$ cat src/rtl/divider_unit_if.sv
// Bus bundle between the pipeline and the iterative divider: the start
// request with its operands, the MTLO/MTHI write port, and the HI/LO
// result with its busy/ready status.
interface divider_unit_if #(
   parameter int WIDTH                = 32,
   parameter int LOHI_WRITE_OPT_WIDTH = 2
);

   logic                            start;
   logic                            is_signed;
   logic [WIDTH-1:0]                opr1;
   logic [WIDTH-1:0]                opr2;
   logic [LOHI_WRITE_OPT_WIDTH-1:0] write_opt;
   logic [WIDTH-1:0]                write_data;
   logic [2*WIDTH-1:0]              result;
   logic                            busy;
   logic                            ready;

   // Pipeline side: issues requests and register writes, reads HI/LO.
   modport master (
      output start, is_signed, opr1, opr2, write_opt, write_data,
      input  result, busy, ready
   );

   // Divider side: consumes requests, owns the HI/LO register.
   modport slave (
      input  start, is_signed, opr1, opr2, write_opt, write_data,
      output result, busy, ready
   );

endinterface

$ cat src/rtl/divider_unit.sv
// Iterative restoring radix-2 divider with its own HI/LO register.
// DIV/DIVU leave the quotient in LO and the remainder in HI; MTLO/MTHI
// writes share the same register and may land in any state.
module divider_unit #(
   parameter int WIDTH = 32
) (
   input logic           clk,
   input logic           rst,
   divider_unit_if.slave bus
);

   localparam int CNT_WIDTH = $clog2(WIDTH);
   localparam int LOHI_WRITE_OPT_WIDTH = 2;
   localparam logic [LOHI_WRITE_OPT_WIDTH-1:0] LOHI_WRITE_LO = 2'b01;
   localparam logic [LOHI_WRITE_OPT_WIDTH-1:0] LOHI_WRITE_HI = 2'b10;

   typedef enum logic [1:0] {
      IDLE  = 2'b00,
      CALC  = 2'b01,
      FIXUP = 2'b10
   } state_t;

   state_t                 state_q, state_d;
   logic [CNT_WIDTH-1:0]   count_q, count_d;
   logic [WIDTH-1:0]       rem_q, rem_d;
   logic [WIDTH-1:0]       quo_q, quo_d;
   logic [WIDTH-1:0]       divisor_q, divisor_d;
   logic                   negQuo_q, negQuo_d;
   logic                   negRem_q, negRem_d;
   logic                   divZero_q, divZero_d;
   logic [2*WIDTH-1:0]     result_q, result_d;

   logic [WIDTH-1:0]       absOpr1;
   logic [WIDTH-1:0]       absOpr2;
   logic                   divisorZero;
   logic [WIDTH:0]         shifted;
   logic [WIDTH:0]         trialDiff;
   logic                   fits;
   logic [WIDTH-1:0]       quoFixed;
   logic [WIDTH-1:0]       remFixed;

   // Operand magnitudes, taken only for DIV so DIVU sees the raw bits, plus
   // the per-iteration trial subtraction and the final sign restoration.
   always_comb begin
      absOpr1     = (bus.is_signed && bus.opr1[WIDTH-1]) ? -bus.opr1 : bus.opr1;
      absOpr2     = (bus.is_signed && bus.opr2[WIDTH-1]) ? -bus.opr2 : bus.opr2;
      divisorZero = (bus.opr2 == '0);
      shifted     = {rem_q, quo_q[WIDTH-1]};
      trialDiff   = shifted - {1'b0, divisor_q};
      fits        = (shifted >= {1'b0, divisor_q});
      quoFixed    = negQuo_q ? -quo_q : quo_q;
      remFixed    = negRem_q ? -rem_q : rem_q;
   end

   // Next-state logic: sample on start, shift/subtract one bit per cycle,
   // then fix signs and commit; MTLO/MTHI override the addressed half last
   // so they win over the division result on the commit edge.
   always_comb begin
      state_d   = state_q;
      count_d   = count_q;
      rem_d     = rem_q;
      quo_d     = quo_q;
      divisor_d = divisor_q;
      negQuo_d  = negQuo_q;
      negRem_d  = negRem_q;
      divZero_d = divZero_q;
      result_d  = result_q;

      case (state_q)
         IDLE: begin
            if (bus.start) begin
               rem_d     = '0;
               count_d   = '0;
               negQuo_d  = bus.is_signed & (bus.opr1[WIDTH-1] ^ bus.opr2[WIDTH-1]);
               negRem_d  = bus.is_signed & bus.opr1[WIDTH-1];
               divZero_d = divisorZero;
               if (divisorZero) begin
                  quo_d     = bus.opr1;
                  divisor_d = '0;
                  state_d   = FIXUP;
               end else begin
                  quo_d     = absOpr1;
                  divisor_d = absOpr2;
                  state_d   = CALC;
               end
            end
         end
         CALC: begin
            count_d = count_q + 1'b1;
            if (fits) begin
               rem_d = trialDiff[WIDTH-1:0];
               quo_d = {quo_q[WIDTH-2:0], 1'b1};
            end else begin
               rem_d = shifted[WIDTH-1:0];
               quo_d = {quo_q[WIDTH-2:0], 1'b0};
            end
            if (count_q == CNT_WIDTH'(WIDTH - 1)) begin
               state_d = FIXUP;
            end
         end
         FIXUP: begin
            state_d = IDLE;
            if (divZero_q) begin
               result_d = {quo_q, {WIDTH{1'b1}}};
            end else begin
               result_d = {remFixed, quoFixed};
            end
         end
         default: begin
            state_d = IDLE;
         end
      endcase

      if (bus.write_opt == LOHI_WRITE_LO) begin
         result_d[WIDTH-1:0] = bus.write_data;
      end else if (bus.write_opt == LOHI_WRITE_HI) begin
         result_d[2*WIDTH-1:WIDTH] = bus.write_data;
      end
   end

   // State register; reset aborts any division without touching HI/LO
   // beyond clearing it.
   always_ff @(posedge clk) begin
      if (rst) begin
         state_q   <= IDLE;
         count_q   <= '0;
         rem_q     <= '0;
         quo_q     <= '0;
         divisor_q <= '0;
         negQuo_q  <= 1'b0;
         negRem_q  <= 1'b0;
         divZero_q <= 1'b0;
         result_q  <= '0;
      end else begin
         state_q   <= state_d;
         count_q   <= count_d;
         rem_q     <= rem_d;
         quo_q     <= quo_d;
         divisor_q <= divisor_d;
         negQuo_q  <= negQuo_d;
         negRem_q  <= negRem_d;
         divZero_q <= divZero_d;
         result_q  <= result_d;
      end
   end

   assign bus.result = result_q;
   assign bus.busy   = (state_q != IDLE);
   assign bus.ready  = (state_q == IDLE);

endmodule

$ cat src/flat_wrapper.sv
// flat-port wrapper written by rule: the top's interface ports become plain ports
module divider_unit_flat 
#(
   parameter int WIDTH = 32
)
  (clk, rst, bus_start, bus_is_signed, bus_opr1, bus_opr2, bus_write_opt, bus_write_data, bus_result, bus_busy, bus_ready);
  divider_unit_if #(.WIDTH(WIDTH), .LOHI_WRITE_OPT_WIDTH(2)) bus_i ();
  input logic clk;
  input logic rst;
  input wire logic [$bits(bus_i.start)-1:0] bus_start;
  input wire logic [$bits(bus_i.is_signed)-1:0] bus_is_signed;
  input wire logic [$bits(bus_i.opr1)-1:0] bus_opr1;
  input wire logic [$bits(bus_i.opr2)-1:0] bus_opr2;
  input wire logic [$bits(bus_i.write_opt)-1:0] bus_write_opt;
  input wire logic [$bits(bus_i.write_data)-1:0] bus_write_data;
  output wire logic [$bits(bus_i.result)-1:0] bus_result;
  output wire logic [$bits(bus_i.busy)-1:0] bus_busy;
  output wire logic [$bits(bus_i.ready)-1:0] bus_ready;
  assign bus_i.start = bus_start;
  assign bus_i.is_signed = bus_is_signed;
  assign bus_i.opr1 = bus_opr1;
  assign bus_i.opr2 = bus_opr2;
  assign bus_i.write_opt = bus_write_opt;
  assign bus_i.write_data = bus_write_data;
  assign bus_result = bus_i.result;
  assign bus_busy = bus_i.busy;
  assign bus_ready = bus_i.ready;
  divider_unit #(.WIDTH(WIDTH)) u_core (.clk(clk), .rst(rst), .bus(bus_i));
endmodule
$ cat config.mk
export PLATFORM = asap7
export DESIGN_NAME = divider_unit_flat
export DESIGN_NICKNAME = d
export VERILOG_FILES = /design/src/rtl/divider_unit_if.sv /design/src/rtl/divider_unit.sv /design/src/flat_wrapper.sv
export SDC_FILE = /design/constraint.sdc
export NUM_CORES = 1
export LEC_CHECK = 0
export BUFFER_PORTS_ARGS = -buffer_cell BUFx2_ASAP7_75t_R
export CAP_MARGIN = 20
export CORE_ASPECT_RATIO = 1.25
export CORE_MARGIN = 1
export CORE_UTILIZATION = 57
export CORNER = BC
export CTS_CLUSTER_DIAMETER = 8
export DETAILED_ROUTE_END_ITERATION = 7
export GPL_ROUTABILITY_DRIVEN = 0
export HOLD_SLACK_MARGIN = 6.0
export PLACE_DENSITY = 0.79
export RECOVER_POWER = 100
export SLEW_MARGIN = 20
export SYNTH_ARGS = -nofsm -noshare
export SYNTH_HDL_FRONTEND = slang
export SYNTH_SLANG_ARGS = --single-unit
$ cat constraint.sdc
# times in ps, capacitances in fF
create_clock -name clk -period 350 [get_ports clk]
set_input_delay 70 -clock clk [delete_from_list [all_inputs] [get_ports clk]]
set_output_delay 70 -clock clk [all_outputs]
set_load 1 [all_outputs]
### Yosys cells after proc, flatten, opt, wreduce, memory -nomap -nowiden

Index checks and enable logic that the tools add are counted.

* add/sub/neg operators: 6
* order comparisons: 1
* equality and inequality tests: 7
* muxes and demuxes: 23
* bitwise logic cells: 3
* reduce and logical (&&, ||, !) cells: 10

Operator list (number)
* $mux W32: 12
* $mux W64: 2
* $neg A32 Y32: 4
* $pmux W32 S2: 2
* $ge A33 B32 Y1: 1
* $logic_not A32 Y1: 1
* $sub A32 B32 Y32: 1
* $pmux W5 S2: 1
* $mux W2: 3
* $reduce_and A2 Y1: 3
* $reduce_bool A2 Y1: 3
* $add A5 B1 Y5 const B: 1
* $eq A5 B5 Y1 const B: 1
* $mux W5: 1
* $eq A2 B1 Y1 const B: 2
* $eq A2 B2 Y1 const B: 2
* $pmux W2 S2: 1
* $and A1 B1 Y1: 2
* $logic_and A1 B1 Y1: 2
* $logic_not A2 Y1: 1
* $ne A2 B1 Y1 const B: 1
* $ne A2 B2 Y1 const B: 1
* $mux W1: 1
* $xor A1 B1 Y1: 1

* flip-flop bits (word level): 170
* input port bits: 102

### Longest topological paths before layout

Gate-level depths: netlist of run 1.

* depth after elaboration: 6
* depth in mapped cells: 12
* mapped depth without buffers: 11

### Worst setup path after synthesis of run 1

Ideal clock, no wire load.

* kind: input -> register
* start: input port bus_opr1[4]
* end: register u_core.quo_q[30]
* library setup time: 15.2 ps
* arrival: 320.5 ps
* data required time: 334.8 ps
* setup slack: 14.2 ps
* stages: 9
* path buffers: 0
* path through: OR5x1 OR5x1 OR4x1 OR5x1 OR4x1 AND2x2 XNOR2x1 AO221x1 NOR2x1

* word-level cells in the longest chain between the ends: 5

Ends and longest elaborated chain
* start: declaration: RTL line flat_wrapper.sv:12 `input wire logic [$bits(bus_i.opr1)-1:0] bus_opr1;`
* $neg A32 Y32: RTL line divider_unit.sv:45 `absOpr1 = (bus.is_signed && bus.opr1[WIDTH-1]) ? -bus.opr1 : bus.opr1;`
* $mux W32: RTL line divider_unit.sv:45
* $mux W32: RTL line divider_unit.sv:77 `if (divisorZero) begin`
* $mux W32: RTL line divider_unit.sv:71 `if (bus.start) begin`
* $pmux W32 S2: RTL line divider_unit.sv:69 `case (state_q)`
* end signal: assignment: RTL line divider_unit.sv:138 `quo_q <= quo_d;`
* end: declaration: RTL line divider_unit.sv:26 `logic [WIDTH-1:0] quo_q, quo_d;`

No other way between the ends. The select of a mux whose other input is x is not followed.
A chain may end at the register's enable or synchronous reset.

### Worst setup path after layout of run 1

* start: register u_core.rem_q[8]
* end: register u_core.rem_q[6]

* word-level cells in the longest chain between the ends: 3

Ends and longest elaborated chain
* start: declaration: RTL line divider_unit.sv:25 `logic [WIDTH-1:0] rem_q, rem_d;`
* start signal: assignment: RTL line divider_unit.sv:137 `rem_q <= rem_d;`
* $ge A33 B32 Y1: RTL line divider_unit.sv:50 `fits = (shifted >= {1'b0, divisor_q});`
* $mux W32: RTL line divider_unit.sv:90 `if (fits) begin`
* $pmux W32 S2: RTL line divider_unit.sv:69

No other way between the ends.

==> results of run 1 <==
cell usage after synthesis (29+ instances only):
cell type	count	area [sq um]
OA21x2	85	8.68
AOI21x1	29	3.38
NAND2x1	95	8.31
XNOR2x2	148	23.7
OR3x1	75	6.56
AO21x1	131	11.5
AO32x1	32	3.73
INVx1	168	7.35
AND3x1	58	5.07
OR2x2	43	3.76
BUFx2	98	7.14
NOR2x1	64	5.60
OA211x2	89	10.4
AND2x2	110	9.62
DFFHQNx1	170	49.6
OAI22x1	42	6.12
kinds of logic after synthesis:
group           Yosys count
simple gates            503
compound gates          506
xor+xnor                177
fa+ha+maj                11
buf+inv                 275
flops                   170
power breakdown:
part	total [mW]	switching, mW	leakage (nW)	internal [mW]
registers	0.877	0.0726	27.7	0.804
clock network	0.688	0.301	4.93	0.387
logic	0.866	0.405	123	0.461
total	2.43	0.778	155	1.65
state kept, by name, indices dropped and copies added, names as in the netlist:
| name | count |
|---|---|
| u_core.bus.result | 64 |
| u_core.state_q | 2 |
| u_core.negQuo_q | 1 |
| u_core.count_q | 5 |
| u_core.divisor_q | 32 |
| u_core.divZero_q | 1 |
| u_core.quo_q | 32 |
| u_core.rem_q | 32 |
| u_core.negRem_q | 1 |
per-stage QoR:
| step | hold WS [ps] | power [mW] |
|---|---|---|
| finish | 20.4 | 2.43 |
| global route | 18.2 | 2.49 |
| CTS | 19.4 | 2.43 |
| detailed placement | 48.9 | 1.76 |
| global placement | 48.6 | 1.75 |
| floorplan | 41.4 | 1.63 |
layout make-up:
type | instances | area, sq um
inverters | 168 | 7.36
multi-input cells | 1197 | 134
fillers | 1936 | 130
flip-flops and latches | 170 | 49.6
repair buffers | 209 | 16.0
clock buffers | 26 | 4.80
clock inverters | 6 | 0.583
well taps | 154 | 4.49
layer usage:
metal | vias up | wire length, um
M7 | - | 12
M6 | 4 | 1
M5 | 4 | 159
M4 | 106 | 498
M3 | 1030 | 2540
M2 | 8448 | 1580
M1 | 5987 | -
worst max path at each step:
stage,startpoint,to
2_1_floorplan,bus_opr1[4],u_core.quo_q[30]
3_3_place_gp,bus_opr2[3],u_core.quo_q[1]
3_5_place_dp,bus_opr2[3],u_core.quo_q[1]
4_1_cts,u_core.rem_q[8],u_core.rem_q[7]
5_1_grt,u_core.rem_q[8],u_core.rem_q[7]
6_report,u_core.rem_q[8],u_core.rem_q[6]
worst max-delay path, cell delays in order (launching register included):
cell and delay (ps):
DFFHQNx1 57, INVx1 29, AO22x1 27, AO32x1 22
AO221x1 26, AO221x1 29, AOI221x1 24, BUFx2 36
OR3x1 26, OA211x2 27, NOR2x1 8
==> impl_metrics.tcl, run 1 <==
set metrics [dict create \
    synth-compound-area-share 0.296 \
    remaining_drc_errors 0 \
    fp.dieW_um 18.7 \
    syn_area_sq_um 199 \
    synth_seq_area_share 0.249 \
    final_cell_mix "BUFx2 (177), DFFHQNx1 (170), INVx1 (167), XNOR2x2 (148), AO21x1 (131)" \
    dp.cells 1898 \
    via_per_inst 8.07 \
    io_pins 168 \
    worstSkewPairLatency_ps 67 \
    rsz0062_at_grt "no" \
    final_common_cell "BUFx2" \
    m2_usage 0.282 \
    final_cells 1930 \
    synth_flop_cell "DFFHQNx1" \
    first_pass_iters 4 \
    min_path_cells 3 \
    hpwl_um 3730 \
    grt_pass1_vias 14400 \
    drv_slew 0 \
    worstRegToRegCells 10 \
    async_flop_share 0 \
    hp-start "bus_opr1[4]" \
    p_leak_nw 155 \
    worstHoldEndpoint "u_core.quo_q[4]" \
    slew_headroom 0.292 \
    crit_type "reg2reg" \
    fp.dieH_um 22.9 \
    setup_tns_ps 0 \
    clockRootBuffer "BUFx4" \
    hold_viol_final 0 \
    track_usage 0.133 \
    synthXorXnorAreaFrac 0.143 \
    cts_tree "built" \
    vias 15600 \
    grt_use_m4 0.0245 \
    n_antenna_cell 0 \
    port_buffers 167 \
    crit_arrival_ps 382 \
    drt_iter0_drc 565 \
    synth_comb_area_leader "compound AO/OA/AOI/OAI gates" \
    coreArea_sq_um 347 \
    place_ws_ps 16.1 \
    wl_per_cell_um 2.48 \
    hp-class "in2reg" \
    fin_crit_sh 0.946 \
    grt_max_degree 94 \
    postCtsSetupBuffers 0 \
    r2r-start "u_core.rem_q[8]" \
    yosys_warnings 1 \
    ctsHoldBuffers 0 \
    cts.reportedPaths.clkPinSlew_ps 15 \
    setup_viol 0 \
    clock_path_buffers 2 \
    layout_setup_ws_ps 19.0 \
    layout-drive-gt1-share 0.449 \
    grt_pass1_wl_um 7330 \
    syn_inst 1642 \
    cts-resized-gates 0 \
    cts_buffers 17 \
    synth_nets 1745 \
    final_core_util 0.626 \
    synth.distinct_cells 41 \
    area_growth_pct 8.93 \
    crit_path_start_kind "register" \
    busiest_layer "M3" \
    fin_worst_skew_ps 5.51 \
    ys_ff_latch 170 \
    antenna_left 0 \
    worstMarginPinSlew_ps 226 \
    outcome "finished clean" \
    r2r_end "u_core.rem_q[6]" \
    max_clock_freq_mhz 3020 \
    grt_overflow 0 \
    wl_um 4790 \
    place_area_sq_um 212 \
    cap_violations 0 \
    grtUsagem3 0.297 \
    cts_num_sinks 170 \
    synth_fa_ha_area_frac 0.00761 \
    p_per_area_nw_per_um2 11200 \
    crit_required_ps 400 \
    rows 77 \
    nets 1866 \
    crit_fanout 16 \
    fin_area_sq_um 217 \
    period_needed_ps 331 \
    yosys.area_share.simple 0.228 \
    die-area_sq_um 429 \
    initial_core_util 0.574 \
    worst_setup_path_end_kind "register" \
    syn_area_per_cell_sq_um 0.121 \
    ir_drop_mv 8.53 \
    h-tree-depth 4 \
    reg2reg_setup_slack_ps 19 \
]
Power figures use the tool's default switching activity.
==> inputs of run 2 (changes only) <==
- clock period: 350 -> 400 ps (I/O delays scaled with it)
==> run 2 against run 1 <==
Net effect:
- flip-flop and latch count stayed put
- clock power about the same
- combinational power shrank 14%
==> impl_metrics.tcl, run 2 (synthesis gave the netlist of run 1 again) <==
set metrics [dict create \
    slowest_stage "DFFHQNx1" \
    die-area_sq_um 429 \
    clockRootBuffer "BUFx4" \
    grt_pass1_wl_um 7160 \
    grt_pass1_vias 14100 \
    wl_per_cell_um 2.46 \
    drv_slew 0 \
    path_cells "INVx1, AO22x1, AO32x1, AO221x1, AO221x1, AOI221x1, BUFx2, OR3x1, OA211x2, NOR2x1" \
    final_common_cell "BUFx2" \
    fp.dieW_um 18.7 \
    crit_required_ps 451 \
    dp.cells 1880 \
    crit_fanout 17 \
    worstRegToRegCells 10 \
    first_pass_iters 4 \
    period_needed_ps 359 \
    wl_um 4700 \
    fp.dieH_um 22.9 \
    outcome "finished clean" \
    largest_reg_flops 64 \
    setup_tns_ps 0 \
    vias 15500 \
    cts_buffers 17 \
    hp-class "in2reg" \
    h-tree-depth 4 \
    worstMarginPinSlew_ps 178 \
    hold_viol_final 0 \
    final_cells 1912 \
    coreArea_sq_um 347 \
    cts_num_sinks 170 \
    ctsHoldBuffers 0 \
    n_antenna_cell 0 \
    cts-resized-gates 0 \
    crit_type "reg2reg" \
    p_leak_nw 154 \
    fin_crit_sh 0.899 \
    rows 77 \
    crit_path_max_incr_delay_ps 56 \
    crit_arrival_ps 410 \
    remaining_drc_errors 0 \
    grt_max_degree 94 \
    via_per_inst 8.11 \
    cp_common_cell "AO221x1" \
    slew_headroom 0.443 \
    area_growth_pct 8.72 \
    p_per_area_nw_per_um2 10200 \
    io_pins 168 \
    cap_violations 0 \
    track_usage 0.130 \
    min_path_cells 3 \
    cts.reportedPaths.clkPinSlew_ps 13 \
    clock_path_buffers 2 \
    rsz0062_at_grt "no" \
    postCtsSetupBuffers 0 \
    worstSkewPairLatency_ps 66 \
    grt_overflow 0 \
    setup_viol 0 \
    max_clock_freq_mhz 2780 \
    fin_worst_skew_ps 5.07 \
    hpwl_um 3700 \
    final_cell_mix "BUFx2 (175), DFFHQNx1 (170), INVx1 (167), XNOR2x2 (148), AO21x1 (131)" \
    worst_setup_path_end_kind "register" \
    layout-drive-gt1-share 0.443 \
    cts_tree "built" \
    ir_drop_mv 7.42 \
    crit_path_start_kind "register" \
    initial_core_util 0.574 \
    port_buffers 167 \
    drt_iter0_drc 453 \
    nets 1849 \
    antenna_left 0 \
]
## run 2: per-stage QoR
step	util	power [mW]	cell area (sq um)	hold WS, ps	worst slack [ps]
4_1_cts	0.624	2.20	217	29.8	62.2
5_1_grt	0.625	2.25	217	28.5	35.4
3_5_place_dp	0.606	1.53	210	47.0	10.3
6_report	0.625	2.21	217	31.6	40.5
2_1_floorplan	-	1.43	199	41.4	54.2
3_3_place_gp	0.606	1.52	210	46.6	13.3
## run 2: area by class of cell
cell class,instances,area (sq um)
clock inverter,4,0.365
sequential,170,49.6
multi-input combinational,1197,134
tap,154,4.49
clock buffer,27,6.01
inverter,168,7.36
fill,1891,130
timing repair buffer,192,14.6
## run 2: final timing paths
check | slack, ps | from | end
worst max register to register | 41 | u_core.rem_q[8] | u_core.rem_q[5]
worst max-delay path | 41 | u_core.rem_q[8] | u_core.rem_q[5]
worst min register to register | 48 | u_core.quo_q[27] | u_core.quo_q[27]
worst min-delay path | 32 | bus_opr1[4] | u_core.quo_q[4]
## run 2: power by group
group	internal, mW	switching [mW]
Clock	0.430	0.259
Combinational	0.398	0.347
Sequential	0.704	0.0675
## run 2: per-layer routing
metal	vias to the layer above	routed length, um	global-route usage
M1	5957	-	-
M2	8373	1580	0.276
M3	1050	2450	0.286
M4	130	504	0.0280
M5	0	165	0.0394
M6	0	0	0
M7	-	0	0
## run 2: worst max-delay path, delay by kind of cell (launching register included)
family / cells / cell delay (ps)
DFF: 1 / 56
AOI/OAI and AO/OA: 6 / 174
and+or+nand+nor: 2 / 34
buffers and inverters: 2 / 73
==> inputs of run 3 (changes only) <==
- CORE_ASPECT_RATIO: 1.25 -> 1.5
==> run 3 against run 2 <==
Net effect:
- clock power grew 16%
- sequential share of layout area shrank 0.18 points
- clock skew increased by 0.85 ps
- final cell count is 0.68% higher
- routed wire length up 3.0%
- largest power group is now clock
- die area up 0.25%
- highest routed layer unchanged
- critical path type unchanged
- setup slack gained 11 ps
- critical path depth unchanged
- utilization up 0.77 points
==> impl_metrics.tcl, run 3 (synthesis gave the netlist of run 1 again) <==
set metrics [dict create \
    p_per_area_nw_per_um2 10600 \
    hpwl_um 3790 \
    rows 84 \
    port_buffers 167 \
    r2r_end "u_core.rem_q[5]" \
    wl_um 4840 \
    drt_iter0_drc 379 \
    drv_slew 0 \
    nets 1848 \
    setup_viol 0 \
    worstRegToRegCells 10 \
    crit_required_ps 447 \
    fillers 1865 \
    n_antenna_cell 0 \
    final_common_cell "BUFx2" \
    cts-resized-gates 0 \
    layout-drive-gt1-share 0.443 \
    p_leak_nw 156 \
    crit_arrival_ps 395 \
    setup_tns_ps 0 \
    worstMarginPinSlew_ps 175 \
    die-area_sq_um 430 \
    fp.dieH_um 24.9 \
    via_per_inst 8.03 \
    coreArea_sq_um 345 \
    grt_max_degree 94 \
    area_growth_pct 9.58 \
    fp.dieW_um 17.3 \
    rsz0062_at_grt "no" \
    outcome "finished clean" \
    final_cell_mix "BUFx2 (173), DFFHQNx1 (170), INVx1 (167), XNOR2x2 (148), AO21x1 (131)" \
    period_needed_ps 348 \
    grt_overflow 0 \
    p_total_mw 2.32 \
    vias 15500 \
    worstSkewPairLatency_ps 62 \
    largest_reg_flops 64 \
    cts.reportedPaths.clkPinSlew_ps 12 \
    max_clock_freq_mhz 2870 \
    hp-class "in2reg" \
    fin_crit_sh 0.871 \
    ctsHoldBuffers 0 \
    cts_num_sinks 170 \
    first_pass_iters 4 \
    worstHoldEndpoint "u_core.quo_q[4]" \
    crit_type "reg2reg" \
    postCtsSetupBuffers 0 \
    ir_drop_mv 5.20 \
    crit_fanout 28 \
    cts_tree "built" \
    hp-start "bus_opr1[4]" \
    reg2reg_setup_slack_ps 52 \
    remaining_drc_errors 0 \
    hold_viol_final 0 \
    slew_headroom 0.454 \
    worst_setup_path_end_kind "register" \
    clock_path_buffers 2 \
    crit_path_start_kind "register" \
    io_pins 168 \
    wl_per_cell_um 2.51 \
    track_usage 0.134 \
    cts_buffers 17 \
    min_path_cells 3 \
    initial_core_util 0.577 \
    fin_worst_skew_ps 5.92 \
    clockRootBuffer "BUFx8" \
    h-tree-depth 4 \
    antenna_left 0 \
    grt_pass1_vias 14400 \
    r2r-start "u_core.rem_q[8]" \
    grt_pass1_wl_um 7350 \
    cap_violations 0 \
]
==> run 3: cell count changes in the layout (fill, tap and decap cells not counted) <==
cell and change:
BUFx16f +16, BUFx4f -1, INVx5 +1, INVx6 +2
BUFx24 -2, BUFx4 -1, BUFx10 -16, INVx3 +1
CKINVDCx5p33 +1, BUFx8 +1, BUFx12 -1, BUFx2 -2
==> run 3: where the power goes <==
group / internal, mW / switching, mW
Combinational: 0.398 / 0.349
Clock: 0.493 / 0.305
Sequential: 0.706 / 0.0674
Total: 1.60 / 0.722
==> run 3: metrics by stage <==
stage | setup WS, ps | util | area (sq um) | hold slack (ps) | instances
floorplan | 54.2 | - | 199 | 41.4 | 1642
global placement | 26.5 | 0.609 | 210 | 47.8 | 1893
detailed placement | 24.2 | 0.609 | 210 | 48.2 | 1893
CTS | 68.1 | 0.632 | 218 | 32.8 | 1924
global route | 46.2 | 0.632 | 218 | 32.5 | 1925
finish | 51.6 | 0.632 | 218 | 34.5 | 1925
==> run 3: how the worst max path moves through the flow <==
stage	end	cells after the start	start	slack, ps
6_report	u_core.rem_q[5]	10	u_core.rem_q[8]	52
5_1_grt	u_core.rem_q[5]	10	u_core.rem_q[8]	46
4_1_cts	u_core.rem_q[7]	10	u_core.rem_q[8]	68
3_5_place_dp	u_core.quo_q[1]	10	bus_opr2[3]	24
3_3_place_gp	u_core.quo_q[1]	10	bus_opr2[3]	26
2_1_floorplan	u_core.quo_q[30]	9	bus_opr1[4]	54
==> run 3: critical path, stage by stage, from the launching register on <==
cell and delay (ps):
DFFHQNx1 57, INVx1 25, AO22x1 25, AO32x1 27
AO221x1 30, AO221x1 30, AO221x1 24, BUFx2 41
OR3x1 28, OA211x2 28, NOR2x1 8
==> run 3: layout make-up <==
| cell class | instances | area [sq um] | share of cell area |
|---|---|---|---|
| multi-input cells | 1197 | 134 | 0.615 |
| clock buffers | 22 | 6.65 | 0.0304 |
| inverters | 168 | 7.36 | 0.0337 |
| clock inverters | 9 | 1.09 | 0.00501 |
| well taps | 168 | 4.90 | 0.0224 |
| flip-flops and latches | 170 | 49.6 | 0.227 |
| repair buffers | 191 | 14.5 | 0.0663 |
==> run 3: per-layer routing <==
layer  up-vias  global-route usage  wire length (um)
M7           -                   0                 0
M2        8442               0.260              1520
M5           0              0.0438               189
M4         120              0.0228               428
M6           0                   0                 0
M1        5952                   -                 -
M3         952               0.315              2700
